**src/rtl/id_ex_stage.sv**
```systemverilog
`default_nettype none
// id_ex_stage: ID/EX pipeline register with load-use hazard detection and MEM/WB operand forwarding.
// Macro ID_EX_FORWARDING_EN enables forwarding; without it, RAW hazards stall ID until the producer reaches WB.
module id_ex_stage (
    input  logic        clk,
    input  logic        reset,
    input  logic        id_valid,
    input  logic [4:0]  id_rs,
    input  logic [4:0]  id_rt,
    input  logic        id_use_rs,
    input  logic        id_use_rt,
    input  logic [31:0] id_rs_data,
    input  logic [31:0] id_rt_data,
    input  logic [31:0] id_imm,
    input  logic        id_alu_src,
    input  logic [3:0]  id_alu_ctrl,
    input  logic [4:0]  id_rd,
    input  logic        id_reg_write,
    input  logic        id_mem_read,
    input  logic        id_mem_write,
    input  logic        flush,
    input  logic        hold,
    input  logic        mem_reg_write,
    input  logic [4:0]  mem_rd,
    input  logic [31:0] mem_result,
    input  logic        wb_reg_write,
    input  logic [4:0]  wb_rd,
    input  logic [31:0] wb_result,
    output logic        id_stall,
    output logic        ex_valid,
    output logic [31:0] ex_a,
    output logic [31:0] ex_b,
    output logic [31:0] ex_store_data,
    output logic [3:0]  ex_alu_ctrl,
    output logic [4:0]  ex_rd,
    output logic        ex_reg_write,
    output logic        ex_mem_read,
    output logic        ex_mem_write
);

    typedef struct packed {
        logic        valid;
        logic [4:0]  rs;
        logic [4:0]  rt;
        logic [31:0] rs_data;
        logic [31:0] rt_data;
        logic [31:0] imm;
        logic        alu_src;
        logic [3:0]  alu_ctrl;
        logic [4:0]  rd;
        logic        reg_write;
        logic        mem_read;
        logic        mem_write;
    } ex_reg_t;

    ex_reg_t     ex_q;
    ex_reg_t     ex_d;
    ex_reg_t     id_word;
    logic        hazard;
    logic        rs_hit_ex;
    logic        rt_hit_ex;
    logic [31:0] fwd_rs;
    logic [31:0] fwd_rt;

    always_comb begin
        rs_hit_ex = id_use_rs && (id_rs == ex_q.rd);
        rt_hit_ex = id_use_rt && (id_rt == ex_q.rd);
    end

`ifdef ID_EX_FORWARDING_EN
    logic load_in_ex;

    // Only a load in EX cannot be forwarded in time; everything else is covered by the muxes below.
    always_comb begin
        load_in_ex = ex_q.valid && ex_q.mem_read && (ex_q.rd != 5'd0);
        hazard     = id_valid && load_in_ex && (rs_hit_ex || rt_hit_ex);
    end

    always_comb begin
        fwd_rs = ex_q.rs_data;
        if (mem_reg_write && (mem_rd != 5'd0) && (mem_rd == ex_q.rs)) begin
            fwd_rs = mem_result;
        end else if (wb_reg_write && (wb_rd != 5'd0) && (wb_rd == ex_q.rs)) begin
            fwd_rs = wb_result;
        end
        fwd_rt = ex_q.rt_data;
        if (mem_reg_write && (mem_rd != 5'd0) && (mem_rd == ex_q.rt)) begin
            fwd_rt = mem_result;
        end else if (wb_reg_write && (wb_rd != 5'd0) && (wb_rd == ex_q.rt)) begin
            fwd_rt = wb_result;
        end
    end
`else
    logic ex_producer;
    logic mem_producer;
    logic rs_hit_mem;
    logic rt_hit_mem;
    logic unused_fwd_inputs;

    // WB needs no check: the register file writes early enough for ID to read the new value.
    always_comb begin
        ex_producer  = ex_q.valid && (ex_q.reg_write || ex_q.mem_read) && (ex_q.rd != 5'd0);
        mem_producer = mem_reg_write && (mem_rd != 5'd0);
        rs_hit_mem   = id_use_rs && (id_rs == mem_rd);
        rt_hit_mem   = id_use_rt && (id_rt == mem_rd);
        hazard       = id_valid && ((ex_producer && (rs_hit_ex || rt_hit_ex)) ||
                                    (mem_producer && (rs_hit_mem || rt_hit_mem)));
    end

    assign fwd_rs = ex_q.rs_data;
    assign fwd_rt = ex_q.rt_data;
    assign unused_fwd_inputs = ^{wb_reg_write, wb_rd, wb_result, mem_result, ex_q.rs, ex_q.rt};
`endif

    assign id_stall = hazard || hold;

    always_comb begin
        id_word           = '0;
        id_word.valid     = id_valid;
        id_word.rs        = id_rs;
        id_word.rt        = id_rt;
        id_word.rs_data   = id_rs_data;
        id_word.rt_data   = id_rt_data;
        id_word.imm       = id_imm;
        id_word.alu_src   = id_alu_src;
        id_word.alu_ctrl  = id_alu_ctrl;
        id_word.rd        = id_rd;
        id_word.reg_write = id_reg_write;
        id_word.mem_read  = id_mem_read;
        id_word.mem_write = id_mem_write;
    end

    // Flush outranks hold so a squashed instruction never lingers in a frozen EX.
    always_comb begin
        ex_d = ex_q;
        if (flush) begin
            ex_d = '0;
        end else if (hold) begin
            ex_d = ex_q;
        end else if (hazard) begin
            ex_d = '0;
        end else begin
            ex_d = id_word;
        end
    end

    always_ff @(posedge clk or negedge reset) begin
        if (!reset) begin
            ex_q <= '0;
        end else begin
            ex_q <= ex_d;
        end
    end

    assign ex_valid      = ex_q.valid;
    assign ex_a          = fwd_rs;
    assign ex_b          = ex_q.alu_src ? ex_q.imm : fwd_rt;
    assign ex_store_data = fwd_rt;
    assign ex_alu_ctrl   = ex_q.alu_ctrl;
    assign ex_rd         = ex_q.rd;
    assign ex_reg_write  = ex_q.reg_write;
    assign ex_mem_read   = ex_q.mem_read;
    assign ex_mem_write  = ex_q.mem_write;

endmodule
`default_nettype wire

```
**config.mk**
```make
export PLATFORM = ihp-sg13g2
export DESIGN_NAME = id_ex_stage
export DESIGN_NICKNAME = d
export VERILOG_FILES = /design/src/rtl/id_ex_stage.sv
export SDC_FILE = /design/constraint.sdc
export NUM_CORES = 1
export LEC_CHECK = 0
export ABC_AREA = 0
export BUFFER_PORTS_ARGS = -buffer_cell sg13g2_buf_4
export CORE_MARGIN = 35
export CORE_UTILIZATION = 40
export CTS_CLUSTER_SIZE = 6
export DETAILED_ROUTE_END_ITERATION = 8
export PLACE_DENSITY = 0.74
export SLEW_MARGIN = 20
export SYNTH_ARGS = -nofsm -noshare
export SYNTH_HDL_FRONTEND = slang
export SYNTH_SLANG_ARGS = --single-unit
```
**constraint.sdc**
```tcl
create_clock -name clk -period 1.5 [get_ports clk]
set_clock_uncertainty 0.15 [all_clocks]
set_input_delay 0.3 -clock clk [delete_from_list [all_inputs] [get_ports clk]]
set_output_delay 0.3 -clock clk [all_outputs]
set_load 0.1 [all_outputs]
```
**ihp-sg13g2_excerpts/config.mk**
```make
# From ihp-sg13g2/config.mk (excerpt)
# A value set with ?= is a default, which the design's own settings replace.
export DONT_USE_CELLS += \
sg13g2_lgcp_1 \
sg13g2_sighold \
sg13g2_slgcp_1 \
sg13g2_dfrbp_2
export IO_PLACER_V ?= Metal2
export IO_PLACER_H ?= Metal3
export CORE_MARGIN ?= 17.5
export PLACE_DENSITY ?= 0.65
export MIN_ROUTING_LAYER    ?= Metal2
export MAX_ROUTING_LAYER    ?= Metal5
```
**ihp-sg13g2_excerpts/tech.lef**
```lef
# From ihp-sg13g2/lef/sg13g2_tech.lef (excerpt)
LAYER Metal2
  TYPE ROUTING ;
  DIRECTION VERTICAL ;
  PITCH 0.48 ;
  WIDTH 0.20 ;
END Metal2
LAYER Metal3
  TYPE ROUTING ;
  DIRECTION HORIZONTAL ;
  PITCH 0.42 ;
  WIDTH 0.20 ;
END Metal3
LAYER Metal4
  TYPE ROUTING ;
  DIRECTION VERTICAL ;
  PITCH 0.48 ;
  WIDTH 0.20 ;
END Metal4
LAYER Metal5
  TYPE ROUTING ;
  DIRECTION HORIZONTAL ;
  PITCH 0.42 ;
  WIDTH 0.20 ;
END Metal5
# From ihp-sg13g2/lef/sg13g2_stdcell.lef (excerpt)
SITE CoreSite
  CLASS CORE ;
  SIZE 0.48 BY 3.78 ;
END CoreSite
```
**ihp-sg13g2_excerpts/setRC.tcl**
```tcl
# From ihp-sg13g2/setRC.tcl (excerpt)
# kohm/um and pF/um, for estimates until the routed wires are extracted.
set_layer_rc -layer Metal2 -resistance 2.53519E-03 -capacitance 1.69121E-04
set_layer_rc -layer Metal3 -resistance 1.54329E-03 -capacitance 1.82832E-04
set_layer_rc -layer Metal4 -resistance 6.31424E-04 -capacitance 1.66454E-04
set_layer_rc -layer Metal5 -resistance 6.84051E-04 -capacitance 8.57431E-05
set_wire_rc -signal -resistance 2.07259E-03 -capacitance 1.73072E-04
set_wire_rc -clock -resistance 2.48603E-03 -capacitance 1.44812E-04
```
**ihp-sg13g2_excerpts/cells.lib**
```liberty
/* Parts of the Liberty data used for synthesis and timing (excerpt, values as in the source).
   Cells: for some kinds of gate, the type with the most instances after synthesis of run 1. It also
   covers part of the worst setup path after synthesis of run 1. Some of that path's arcs have their
   delay table, with only the index points near the path's slews and loads. Where several tables fit
   an arc's edges, the slowest sets its delay; tables that set no delay on this path are left out.
   Further tables are examples, with their first few index points only. Everything else is left out.
   */
/* ihp-sg13g2/lib/sg13g2_stdcell_typ_1p20V_25C.lib */
library (sg13g2_stdcell_typ_1p20V_25C) {
  delay_model : table_lookup;
  capacitive_load_unit (1,pf);
  leakage_power_unit : "1pW";
  time_unit : "1ns";
  voltage_unit : "1V";
  input_threshold_pct_fall : 50;
  input_threshold_pct_rise : 50;
  nom_temperature : 25;
  nom_voltage : 1.2;
  output_threshold_pct_fall : 50;
  output_threshold_pct_rise : 50;
  slew_lower_threshold_pct_fall : 20;
  slew_lower_threshold_pct_rise : 20;
  slew_upper_threshold_pct_fall : 80;
  slew_upper_threshold_pct_rise : 80;
  operating_conditions (sg13g2_stdcell_typ_1p20V_25C) {
    process : 1;
    temperature : 25;
    voltage : 1.2;
  }
  power_lut_template (POWER_7x7ds1) {
    variable_1 : input_transition_time;
    variable_2 : total_output_net_capacitance;
  }
  lu_table_template (TIMING_DELAY_7x7ds1) {
    variable_1 : input_net_transition;
    variable_2 : total_output_net_capacitance;
  }
  power_lut_template (passive_POWER_7x1ds1) {
    variable_1 : input_transition_time;
  }
  cell (sg13g2_a21o_1) {
    area : 12.7008;
    cell_leakage_power : 158.296;
    pin (X) {
      direction : "output";
      function : "((A1*A2)+B1)";
      internal_power () {
        related_pin : "B1";
        rise_power (POWER_7x7ds1) {
          index_1 ("0.0186, 0.0966, 0.174");
          index_2 ("0.001, 0.0234, 0.039");
          values ( \
            "0.0061412, 0.0065501, 0.00655151", \
            "0.00579136, 0.00613839, 0.00627015", \
            "0.00579832, 0.00602943, 0.00604468" \
          );
        }
      }
    }
    pin (A1) {
      direction : "input";
      capacitance : 0.00271758;
    }
    pin (A2) {
      direction : "input";
      capacitance : 0.00280734;
    }
    pin (B1) {
      direction : "input";
      capacitance : 0.00263163;
    }
  }
  cell (sg13g2_a21oi_1) {
    area : 9.072;
    pin (Y) {
      direction : "output";
      function : "!((A1*A2)+B1)";
      timing () {
        related_pin : "B1";
        timing_sense : negative_unate;
        timing_type : combinational;
        when : "(A1 * !A2)";
        cell_rise (TIMING_DELAY_7x7ds1) {
          index_1 ("0.0186, 0.0966, 0.174");
          index_2 ("0.001, 0.0234");
          values ( \
            "0.0442518, 0.177882", \
            "0.0714742, 0.213119", \
            "0.0880628, 0.246723" \
          );
        }
      }
    }
    pin (A1) {
      direction : "input";
      capacitance : 0.00301392;
    }
    pin (A2) {
      direction : "input";
      capacitance : 0.00304949;
    }
    pin (B1) {
      direction : "input";
      capacitance : 0.00287829;
    }
  }
  cell (sg13g2_and2_1) {
    area : 9.072;
    cell_leakage_power : 137.61;
    pin (X) {
      direction : "output";
      function : "(A*B)";
    }
    pin (A) {
      direction : "input";
      capacitance : 0.00254256;
    }
    pin (B) {
      direction : "input";
      capacitance : 0.00253612;
    }
  }
  cell (sg13g2_buf_1) {
    area : 7.2576;
    cell_leakage_power : 110.317;
    pin (X) {
      direction : "output";
      function : "A";
    }
    pin (A) {
      direction : "input";
      capacitance : 0.00226339;
    }
  }
  cell (sg13g2_dfrbpq_1) {
    area : 48.9888;
    cell_leakage_power : 510.516;
    pin (Q) {
      direction : "output";
      function : "IQ";
      timing () {
        related_pin : "CLK";
        timing_sense : non_unate;
        timing_type : rising_edge;
        cell_rise (TIMING_DELAY_7x7ds1) {
          index_1 ("0.0186, 0.0966");
          index_2 ("0.039, 0.0648, 0.108, 0.18");
          values ( \
            "0.264872, 0.336742, 0.456284, 0.655461", \
            "0.303134, 0.374646, 0.494267, 0.693571" \
          );
        }
      }
    }
    pin (CLK) {
      direction : "input";
      capacitance : 0.00276968;
      internal_power () {
        rise_power (passive_POWER_7x1ds1) {
          index_1 ("0.0186, 0.0966");
          values ( \
            "0.0110468, 0.0106605" \
          );
        }
      }
    }
    pin (D) {
      direction : "input";
      capacitance : 0.00141962;
    }
    pin (RESET_B) {
      direction : "input";
      capacitance : 0.00508666;
    }
    ff (IQ,IQN) {
      clear : "RESET_B'";
      clocked_on : "CLK";
      next_state : "D";
    }
  }
  cell (sg13g2_nand2_1) {
    area : 7.2576;
    pin (Y) {
      direction : "output";
      function : "!(A*B)";
      timing () {
        related_pin : "B";
        timing_sense : negative_unate;
        timing_type : combinational;
        cell_fall (TIMING_DELAY_7x7ds1) {
          index_1 ("0.0186, 0.0966");
          index_2 ("0.001, 0.0234, 0.039");
          values ( \
            "0.0350609, 0.128175, 0.191859", \
            "0.0596944, 0.16506, 0.229528" \
          );
        }
      }
    }
    pin (A) {
      direction : "input";
      capacitance : 0.00288593;
    }
    pin (B) {
      direction : "input";
      capacitance : 0.00297812;
    }
  }
  cell (sg13g2_nor2_1) {
    area : 7.2576;
    pin (Y) {
      direction : "output";
      function : "!(A+B)";
      timing () {
        related_pin : "B";
        timing_sense : negative_unate;
        timing_type : combinational;
        cell_rise (TIMING_DELAY_7x7ds1) {
          index_1 ("0.0186, 0.0966");
          index_2 ("0.001, 0.0234");
          values ( \
            "0.0354437, 0.167884", \
            "0.0583183, 0.203188" \
          );
        }
      }
    }
    pin (A) {
      direction : "input";
      capacitance : 0.00304068;
    }
    pin (B) {
      direction : "input";
      capacitance : 0.00291906;
    }
  }
  cell (sg13g2_o21ai_1) {
    area : 9.072;
    pin (Y) {
      direction : "output";
      function : "!((A1+A2)*B1)";
      timing () {
        related_pin : "A1";
        timing_sense : negative_unate;
        timing_type : combinational;
        cell_fall (TIMING_DELAY_7x7ds1) {
          index_1 ("0.3294, 0.6408");
          index_2 ("0.001, 0.0234");
          values ( \
            "0.11147, 0.254549", \
            "0.137592, 0.328458" \
          );
        }
      }
    }
    pin (A1) {
      direction : "input";
      capacitance : 0.00337155;
    }
    pin (A2) {
      direction : "input";
      capacitance : 0.0033406;
    }
    pin (B1) {
      direction : "input";
      capacitance : 0.00320963;
    }
  }
  cell (sg13g2_or3_2) {
    area : 14.5152;
    pin (X) {
      direction : "output";
      function : "(A+B+C)";
      timing () {
        related_pin : "C";
        timing_sense : positive_unate;
        timing_type : combinational;
        cell_rise (TIMING_DELAY_7x7ds1) {
          index_1 ("0.0186, 0.0966, 0.174");
          index_2 ("0.0468, 0.078, 0.1296");
          values ( \
            "0.138294, 0.18181, 0.253477", \
            "0.180156, 0.223776, 0.295344", \
            "0.210015, 0.253624, 0.325135" \
          );
        }
      }
    }
    pin (A) {
      direction : "input";
      capacitance : 0.00258569;
    }
    pin (B) {
      direction : "input";
      capacitance : 0.00252154;
    }
    pin (C) {
      direction : "input";
      capacitance : 0.00239671;
    }
  }
}
```
### Cells and area after synthesis of run 1, for the excerpt's cell types

Cells by type:

| library cell | count | total area (um^2) |
|---|---|---|
| and2_1 | 113 | 1025.1 |
| dfrbpq_1 | 110 | 5388.8 |
| a21o_1 | 109 | 1384.4 |
| buf_1 | 89 | 645.9 |
| o21ai_1 | 4 | 36.3 |
| nand2_1 | 2 | 14.5 |
| or3_2 | 1 | 14.5 |
| a21oi_1 | 1 | 9.1 |
| nor2_1 | 1 | 7.3 |
| other types (14) | 80 | 1411.5 |
| all cells | 510 | 9937.4 |

### Worst setup path after synthesis of run 1, arc by arc

No wires, ideal clock.

| start of the path | value |
|---|---|
| path kind | register to output |
| launch clock arrival | 0.0000 ns |

Arcs:

| library cell | timing arc | transitions | input slew (ns) | fanout | output load (pF) | cell delay (ns) | output arrival (ns) |
|---|---|---|---|---|---|---|---|
| dfrbpq_1 | CLK to Q | rise to rise | 0.0000 | 3 | 0.1060 | 0.4417 | 0.4417 |
| o21ai_1 | A1 to Y | rise to fall | 0.4343 | 1 | 0.0028 | 0.1331 | 0.5748 |
| a21oi_1 | B1 to Y | fall to rise | 0.0872 | 2 | 0.0062 | 0.1011 | 0.6760 |
| nand2_1 | B to Y | rise to fall | 0.0880 | 1 | 0.0028 | 0.0655 | 0.7415 |
| nor2_1 | B to Y | fall to rise | 0.0365 | 2 | 0.0082 | 0.0845 | 0.8259 |
| or3_2 | C to X | rise to rise | 0.0900 | 1 | 0.1000 | 0.2507 | 1.0767 |

| end of the path | value |
|---|---|
| arrival | 1.0767 ns |
| data required time | 1.0500 ns |
| path slack | -0.0267 ns |

==> impl_metrics.json, run 1 <==
{
  "syn_avg_cell_area_um2": 19.5,
  "port_buffers": 241,
  "metal4_usage_pct": 0.249,
  "failed_checks": "max-fanout violations, negative setup slack",
  "yosysSeqAreaShare_pct": 54.2,
  "clk_latency_ns": 0.30,
  "p_leak_nw": 710,
  "multi_input_area_um2": 3590,
  "nFillCells": 1092,
  "design.die.area_um2": 51800,
  "grtUsagemetal2_pct": 17.8,
  "postPlaceCellArea_um2": 13200,
  "start_kind": "register",
  "pre_cts_slack_ns": -0.333,
  "grt_use_total_pct": 7.32,
  "viasPerCell": 5.64,
  "timing.rr.start": "ex_rd[3]",
  "synth_top_cell_by_area": "dfrbpq_1",
  "rsz0062_at_grt": "true",
  "powerDensity_nw_per_um2": 549,
  "layout.cells.most_common": "buf_4",
  "hold_path_depth": 2,
  "syn_inst": 510,
  "synth_compound_area_share_pct": 14.6,
  "core_area_um2": 23800,
  "metal4_length_um": 851,
  "critPathArrivalTime_ns": 1.32,
  "fin_area_um2": 15300,
  "fanout_violations": 1,
  "ir_drop_mv": 7.53,
  "final_nets": 979,
  "drtPass1Iterations": 4,
  "crit_fanout": 4,
  "cts_tree": "done",
  "finalSetupViolations": 110,
  "layout_common_cells": "buf_4, and2_1, a21o_1",
  "gp_congestion": 0.595,
  "htreeDepth": 4,
  "start_util_pct": 41.7,
  "syn_nets": 712,
  "synth_xor_area_share_pct": 2.92,
  "period_minus_slack_ns": 1.77,
  "placementRows": 40,
  "synth_comb_area_leader": "compound AO/OA/AOI/OAI gates",
  "vias": 4451,
  "grt.busiest_layer": "Metal2",
  "r2r_end": "ex_rd[4]",
  "synth_mux_area_share_pct": 5.84,
  "wl_metal3_mm": 13.0,
  "worstSetupPathType": "register to output pin",
  "drt-metal2-wl_mm": 15.7,
  "drc": 0,
  "synth_top_area_share_pct": 54.2,
  "taps": 0,
  "dpl.hpwl_mm": 24.3,
  "layout_setup_ws_ns": -0.266,
  "hold_violations": 0,
  "ys_ff_latch": 110,
  "synthTopCellsByArea": "dfrbpq_1, a21o_1, and2_1",
  "grt-ovfl-total": 0,
  "worstHoldPathType": "primary input to register",
  "cts.sinks": 110,
  "reg2reg_depth": 12,
  "period_share_pct": 118,
  "ant_nets": 0,
  "end_kind": "output pin",
  "cts_root_buf": "buf_8",
  "drive_gt1_share_pct": 41.2,
  "antenna_found_initial": 0,
  "regArea_um2": 5400,
  "die_h_um": 228,
  "yosys_warnings": 1,
  "cts_buffers": 17,
  "wl_mm": 29.5,
  "maxCapViolations": 0,
  "die_w_um": 228,
  "clockBufferDepth": 2,
  "ys_types": 23,
  "netlist_area_um2": 9940,
  "grt_max_degree": 17,
  "crit_path_start": "ex_rd[3]",
  "cp.required_ns": 1.05,
  "tightest_slew_ns": 0.238,
  "clk_pin_slew_ns": 0.03,
  "grt_use_metal3_pct": 11.8,
  "grt_first_pass_wirelength_mm": 40.7,
  "status": "finished, violations left",
  "drv_slew": 0,
  "ios": 312,
  "grt_pass1_vias": 4839,
  "antenna_cells": 0,
  "syn_to_final_growth_pct": 54.1,
  "hp-start": "id_rs_data[4]",
  "drt_iter0_markers": 198,
  "fmax_ghz": 0.566,
  "rrSetupSlack_ns": -0.23,
  "slew_headroom_pct": 90.5,
  "yosys.area_share.simple_pct": 12.3,
  "critPathCapture": "id_stall",
  "wl_per_cell_um": 37.4
}
-- critical path, stage by stage (launching register included) --
cell and delay (ns):
dfrbpq_2 0.22, xor2_1 0.14, nor4_2 0.06, a22oi_1 0.13, buf_1 0.12, nor2_2 0.04
or3_2 0.19, buf_16 0.10
-- worst min-delay path by stage --
stage	end	slack, ns
final	ex_a[4]	0.03
after global routing	ex_a[27]	0.003
after CTS	ex_rd[1]	0.009
after detailed placement	ex_valid	0.17
after global placement	ex_valid	0.16
after floorplan	ex_a[0]	0.17
-- cell families (layout without fill, tap and decap cells) --
kind of cell,Yosys count,after routing
AND/OR/NAND/NOR,129,129
AO/OA/AOI/OAI,116,116
flip-flops,110,110
buffers and inverters,103,382
multiplexers,32,32
XOR/XNOR,20,20
-- synthesized netlist by cell type --
cell and n:
and2_1 113, dfrbpq_1 110, a21o_1 109, buf_1 89
mux2_1 32, xor2_1 16, buf_8 9, o21ai_1 4
xnor2_1 4, buf_16 3, nor4_1 3, a22oi_1 2
inv_1 2, nand2_1 2, nor3_2 2, nor4_2 2
or2_1 2, a21oi_1 1, nand2b_1 1, nor2_1 1
nor2b_1 1, or3_2 1, or4_1 1
-- per-stage QoR --
| stage | TNS [ns] | std cells | util [%] | hold slack, ns | total power, mW |
|---|---|---|---|---|---|
| 6_report | -16.92 | 789 | 64.3 | 0.0326 | 8.41 |
| 5_1_grt | -27.09 | 789 | 64.3 | 0.00333 | 8.63 |
| 4_1_cts | -0.365 | 774 | 60.6 | 0.00928 | 8.33 |
| 3_5_place_dp | -19.83 | 727 | 55.6 | 0.168 | 5.72 |
| 3_3_place_gp | -18.46 | 726 | 55.6 | 0.161 | 5.70 |
| 2_1_floorplan | 0 | 510 | - | 0.173 | 5.18 |
-- power by group --
group,total [mW],switching (mW),internal (mW)
Clock,2.55,0.857,1.69
Combinational,1.63,0.938,0.688
Sequential,4.24,0.0722,4.17
-- state kept, by name, summed over array words and instances (netlist names) --
signal,count
ex_q,33
ex_mem_write,1
ex_reg_write,1
ex_a,32
ex_store_data,32
ex_alu_ctrl,4
ex_mem_read,1
ex_valid,1
ex_rd,5
-- final cells by class --
cell class	instances	share of cell area [%]
clock buffer	29	5.46
clock inverter	2	0.0711
inverter	2	0.0711
multi-input combinational	297	23.4
sequential	110	35.3
timing repair buffer	349	35.7
-- routing by layer --
metal,share of wire (%),vias to the layer above
Metal2,53,2102
Metal4,2.9,0
Metal5,0,-
Metal3,44,77
Metal1,-,2272
-- repair_timing --
action / 4_1_cts / 5_1_grt
setup buffers: 16 / 16
gates resized for setup: 27 / 68
hold buffers: 0 / 0
endpoints found under the setup margin: 122 / 104
pin swaps: 4 / 96
Note: power is estimated with default switching activity, not from simulation.
==> run 2, diff against run 1 <==
Settings changed: BUFFER_PORTS_ARGS -buffer_cell sg13g2_buf_4 to default, DONT_BUFFER_PORTS from default to 1, PLACE_DENSITY 0.74 to default.
==> impl_metrics.json, run 2 (same netlist as run 1, synthesis figures left out) <==
{
  "drv_slew": 0,
  "clk_pin_slew_ns": 0.03,
  "cp.required_ns": 1.05,
  "placementRows": 40,
  "cts_buffers": 17,
  "timing.rr.start": "ex_rd[2]",
  "layout_setup_ws_ns": -0.285,
  "grt_max_degree": 111,
  "clockBufferDepth": 2,
  "worstSetupPathType": "register to output pin",
  "finalSetupViolations": 101,
  "powerDensity_nw_per_um2": 590,
  "slowest_stage": "dfrbpq_2",
  "port_buffers": 0,
  "cts_tree": "done",
  "failed_checks": "negative hold slack, max-fanout violations, negative setup slack",
  "rsz0062_at_grt": "true",
  "vias": 4352,
  "layout_common_cells": "and2_1, dlygate4sd3_1, a21o_1",
  "hold_violations": 30,
  "maxCapViolations": 0,
  "clk_latency_ns": 0.30,
  "antenna_found_initial": 0,
  "fmax_ghz": 0.560,
  "cts_root_buf": "buf_8",
  "layout.cells.most_common": "and2_1",
  "fanout_violations": 2,
  "grt_first_pass_wirelength_mm": 40.2,
  "worstHoldPathType": "primary input to asynchronous set/reset pin",
  "slew_headroom_pct": 80.7,
  "rrSetupSlack_ns": -0.21,
  "drc": 0,
  "crit_chain": "buf_1, xnor2_1, and2_1, a22oi_1, buf_1, nor2_2, buf_1, or3_2, buf_16",
  "crit_fanout": 4,
  "largest_reg_flops": 33,
  "grt_use_total_pct": 7.27,
  "r2r_end": "ex_valid",
  "status": "finished, violations left",
  "p_leak_nw": 772,
  "end_kind": "output pin",
  "syn_to_final_growth_pct": 41.1,
  "viasPerCell": 6.18,
  "start_kind": "register",
  "reg2reg_depth": 15,
  "ir_drop_mv": 6.90,
  "ios": 312,
  "core_area_um2": 23800,
  "cts.sinks": 110,
  "drtPass1Iterations": 4,
  "grt_pass1_vias": 4472,
  "whs_ns": -0.0285,
  "crit_family": "buffers and inverters",
  "period_share_pct": 119,
  "grt-ovfl-total": 0,
  "pre_cts_slack_ns": -0.107,
  "top_register": "ex_q",
  "path_buf_inv": 4,
  "grt_use_metal3_pct": 11.3,
  "ant_nets": 0,
  "antenna_cells": 0,
  "final_nets": 893,
  "metal4_usage_pct": 0.0831,
  "nFillCells": 1125,
  "htreeDepth": 4,
  "wl_mm": 30.0,
  "die_h_um": 228,
  "gp_congestion": 0.593,
  "dpl.hpwl_mm": 21.3,
  "design.die.area_um2": 51800,
  "taps": 0,
  "critPathMaxStageDelay_ns": 0.20,
  "wl_per_cell_um": 42.6,
  "critPathArrivalTime_ns": 1.34,
  "drive_gt1_share_pct": 19.2,
  "grt.busiest_layer": "Metal2",
  "crit_top_cell": "buf_1",
  "die_w_um": 228,
  "drt_iter0_markers": 233,
  "grtUsagemetal2_pct": 18.4,
  "start_util_pct": 41.7,
  "tightest_slew_ns": 0.484,
  "period_minus_slack_ns": 1.79
}
-- run 2: power by group --
group | switching [mW] | internal [mW]
logic | 0.715 | 0.567
registers | 0.254 | 4.17
clock network | 0.866 | 1.70
-- run 2: cell type report --
cell class | count | area (µm²) | area share (%)
clock buffer | 30 | 844 | 6.02
clock inverter | 2 | 10.9 | 0.0776
inverter | 2 | 10.9 | 0.0776
multi-input combinational | 297 | 3580 | 25.5
sequential | 110 | 5400 | 38.5
timing repair buffer | 263 | 4170 | 29.8
-- run 2: worst max-delay path by stage --
stage          depth (start not counted)  startpoint        to
4_1_cts                                7    ex_rd[0]  id_stall
3_3_place_gp                           7   mem_rd[2]  ex_q[26]
5_1_grt                                8    ex_rd[4]  id_stall
6_report                               9    ex_rd[4]  id_stall
3_5_place_dp                           7   mem_rd[2]  ex_q[27]
2_1_floorplan                          5    ex_valid  id_stall
-- run 2: per-stage QoR --
step	area (µm²)	TNS, ns	total power [mW]	utilization, %	std cells
2_1_floorplan	9940	0	5.18	-	510
3_3_place_gp	10800	-5.98	5.43	45.2	540
3_5_place_dp	10800	-6.95	5.44	45.2	540
4_1_cts	13700	-0.813	8.25	57.6	695
5_1_grt	14000	-13.76	8.49	58.9	704
6_report	14000	-6.63	8.27	58.9	704
-- run 2: worst reg2reg max path, stage delays in order (launching register included) --
cell and delay (ns):
dfrbpq_2 0.21, xor2_1 0.12, nor4_2 0.17, a22oi_1 0.12, buf_1 0.09, buf_1 0.07
buf_1 0.06, buf_1 0.07, buf_1 0.07, buf_1 0.06, buf_2 0.07, buf_2 0.07
buf_2 0.07, nand2b_1 0.08, o21ai_1 0.05, o21ai_1 0.08
-- run 2: metal layers --
metal	vias to the layer above	wire length, µm	share of wire (%)
Metal1	2098	-	-
Metal2	2117	15800	53
Metal3	137	12800	43
Metal4	0	1370	4.6
Metal5	-	0	0
-- run 2: repair_timing --
| action | in CTS | in global routing |
|---|---|---|
| hold buffers | 109 | 2 |
| gates cloned | 0 | 0 |
| hold endpoints to repair | 109 | 48 |
| resized for setup | 23 | 21 |
| setup buffers | 14 | 10 |
| setup endpoints to repair | 70 | 115 |
| pin swaps | 14 | 8 |
==> run 3, diff against run 2 <==
Settings changed: ABC_AREA 0 to 1.
==> impl_metrics.json, run 3 <==
{
  "ant_nets": 0,
  "layout.cells.most_common": "nand2_1",
  "period_share_pct": 105,
  "yosys_warnings": 1,
  "drt-metal2-wl_mm": 17.0,
  "ios": 312,
  "dpl.hpwl_mm": 23.5,
  "syn_avg_cell_area_um2": 16.0,
  "drv_slew": 0,
  "wl_mm": 33.3,
  "start_util_pct": 41.0,
  "wl_metal3_mm": 14.8,
  "die_h_um": 232,
  "antenna_cells": 0,
  "metal4_length_mm": 1.47,
  "synth_top_area_share_pct": 51.2,
  "clockBufferDepth": 2,
  "status": "finished, violations left",
  "ys_ff_latch": 110,
  "die_w_um": 232,
  "fmax_ghz": 0.634,
  "placementRows": 42,
  "fanout_violations": 1,
  "port_buffers": 0,
  "drt_iter0_markers": 330,
  "grt_use_total_pct": 7.58,
  "largest_reg_flops": 33,
  "antenna_found_initial": 0,
  "failed_checks": "negative hold slack, max-fanout violations, negative setup slack",
  "htreeDepth": 4,
  "grt-ovfl-total": 0,
  "layout_setup_ws_ns": -0.0784,
  "cts_tree": "done",
  "syn_inst": 660,
  "tightest_slew_ns": 0.497,
  "netlist_area_um2": 10500,
  "critPathArrivalTime_ns": 1.13,
  "p_leak_nw": 844,
  "layout_common_cells": "nand2_1, nand3_1, dlygate4sd3_1",
  "vias": 5359,
  "drtPass1Iterations": 4,
  "setup_tns_ns": -0.0961,
  "cts.sinks": 110,
  "cts_buffers": 17,
  "synth_top_cell_by_area": "dfrbpq_1",
  "worstHoldPathType": "primary input to asynchronous set/reset pin",
  "finalSetupViolations": 3,
  "rsz0062_at_grt": "true",
  "core_area_um2": 25700,
  "taps": 0,
  "start_kind": "register",
  "dp.cells": 698,
  "cp.required_ns": 1.05,
  "whs_ns": -0.0335,
  "final_nets": 1059,
  "viasPerCell": 6.16,
  "clk_latency_ns": 0.30,
  "period_minus_slack_ns": 1.58,
  "maxCapViolations": 0,
  "ir_drop_mv": 9.74,
  "postPlaceCellArea_um2": 11100,
  "end_kind": "output pin",
  "drive_gt1_share_pct": 16.9,
  "syn_nets": 862,
  "worstSetupPathType": "register to output pin",
  "grt_pass1_vias": 5315,
  "synthTopCellsByArea": "dfrbpq_1, nand2_1, nand3_1",
  "cts_root_buf": "buf_8",
  "fin_area_um2": 15000,
  "clk_pin_slew_ns": 0.03,
  "finish.utilization_pct": 58.5,
  "synth.most_common_cell": "nand2_1",
  "ys_types": 20,
  "crit_fanout": 5,
  "powerDensity_nw_per_um2": 549,
  "yosysSeqAreaShare_pct": 51.2,
  "grt_max_degree": 108,
  "slew_headroom_pct": 80.2,
  "syn_to_final_growth_pct": 42.8,
  "grt_first_pass_wirelength_mm": 44.9,
  "top_register": "ex_q",
  "synthFlopType": "dfrbpq_1",
  "gp_congestion": 0.629,
  "wl_per_cell_um": 38.2,
  "drc": 0,
  "post_layout_nonfiller_instances": 870,
  "synth_commonest_cells": "nand2_1, nand3_1, dfrbpq_1",
  "design.die.area_um2": 53900,
  "hold_violations": 48
}
-- run 3: changes by cell type in the layout (fill, tap and decap cells not counted), sizes merged, moves of 7 or more --
cell | previous run | this run
a21o | 109 | 0
and2 | 113 | 0
buf | 183 | 208
inv | 4 | 11
nand2 | 2 | 244
nand3 | 0 | 113
nor2 | 1 | 17
-- run 3: worst max-delay path, stage by stage, from the launching register on --
cell	delay, ns
dfrbpq_2	0.20
buf_2	0.08
nor4_2	0.15
a21oi_2	0.09
nand2_2	0.04
nand2_2	0.05
nand2_2	0.04
nand2_2	0.05
buf_8	0.11
-- run 3: routing by layer --
layer | vias up | track usage (%) | share of wire [%]
Metal2 | 2602 | 17.9 | 51
Metal5 | - | 0 | 0.030
Metal4 | 2 | 0.552 | 4.4
Metal3 | 196 | 12.4 | 44
Metal1 | 2559 | - | -
-- run 3: worst paths after layout --
kind                            depth (start not counted)      from                to  slack, ns
worst max-delay path                                    8  ex_rd[3]          id_stall      -0.08
worst min-delay path                                    0     reset  ex_store_data[6]      -0.03
worst max register to register                         14  ex_rd[1]  ex_store_data[8]      -0.02
worst min register to register                          2  ex_q[34]          ex_q[34]       0.14
max in group asynchronous                               1     reset          ex_a[25]       0.75
min in group clk                                        4     flush       ex_mem_read       0.11
-- run 3: kinds of logic after synthesis --
group / share of synthesized area (%)
xor+xnor: 1.65
simple gates: 28.8
flops: 51.2
compound gates: 0.258
buf+inv: 12.6
mux: 5.51
-- run 3: timing repair --
action	4_1_cts	5_1_grt
setup buffers	6	21
hold endpoints to repair	114	2
hold buffers	111	2
resized for setup	14	78
pin swaps	9	13
endpoints found under the setup margin	35	131
-- run 3: through the flow --
stage,power (mW),setup slack [ns]
after global routing,8.48,-0.178
after floorplan,5.16,0.0205
final,8.26,-0.0784
after CTS,8.21,-0.120
after global placement,5.40,-0.0287
after detailed placement,5.42,-0.0793
-- run 3: power breakdown --
part           internal (mW)  switching, mW
Clock                   1.70          0.880
Combinational          0.508          0.736
Sequential              4.17          0.267
Total                   6.37           1.88
-- run 3: layout make-up --
cell class | instances | area, µm²
inverters | 9 | 65.3
repair buffers | 291 | 4870
clock inverters | 2 | 10.9
clock buffers | 30 | 844
flip-flops and latches | 110 | 5410
multi-input cells | 428 | 3840
fillers | 1176 | 10600
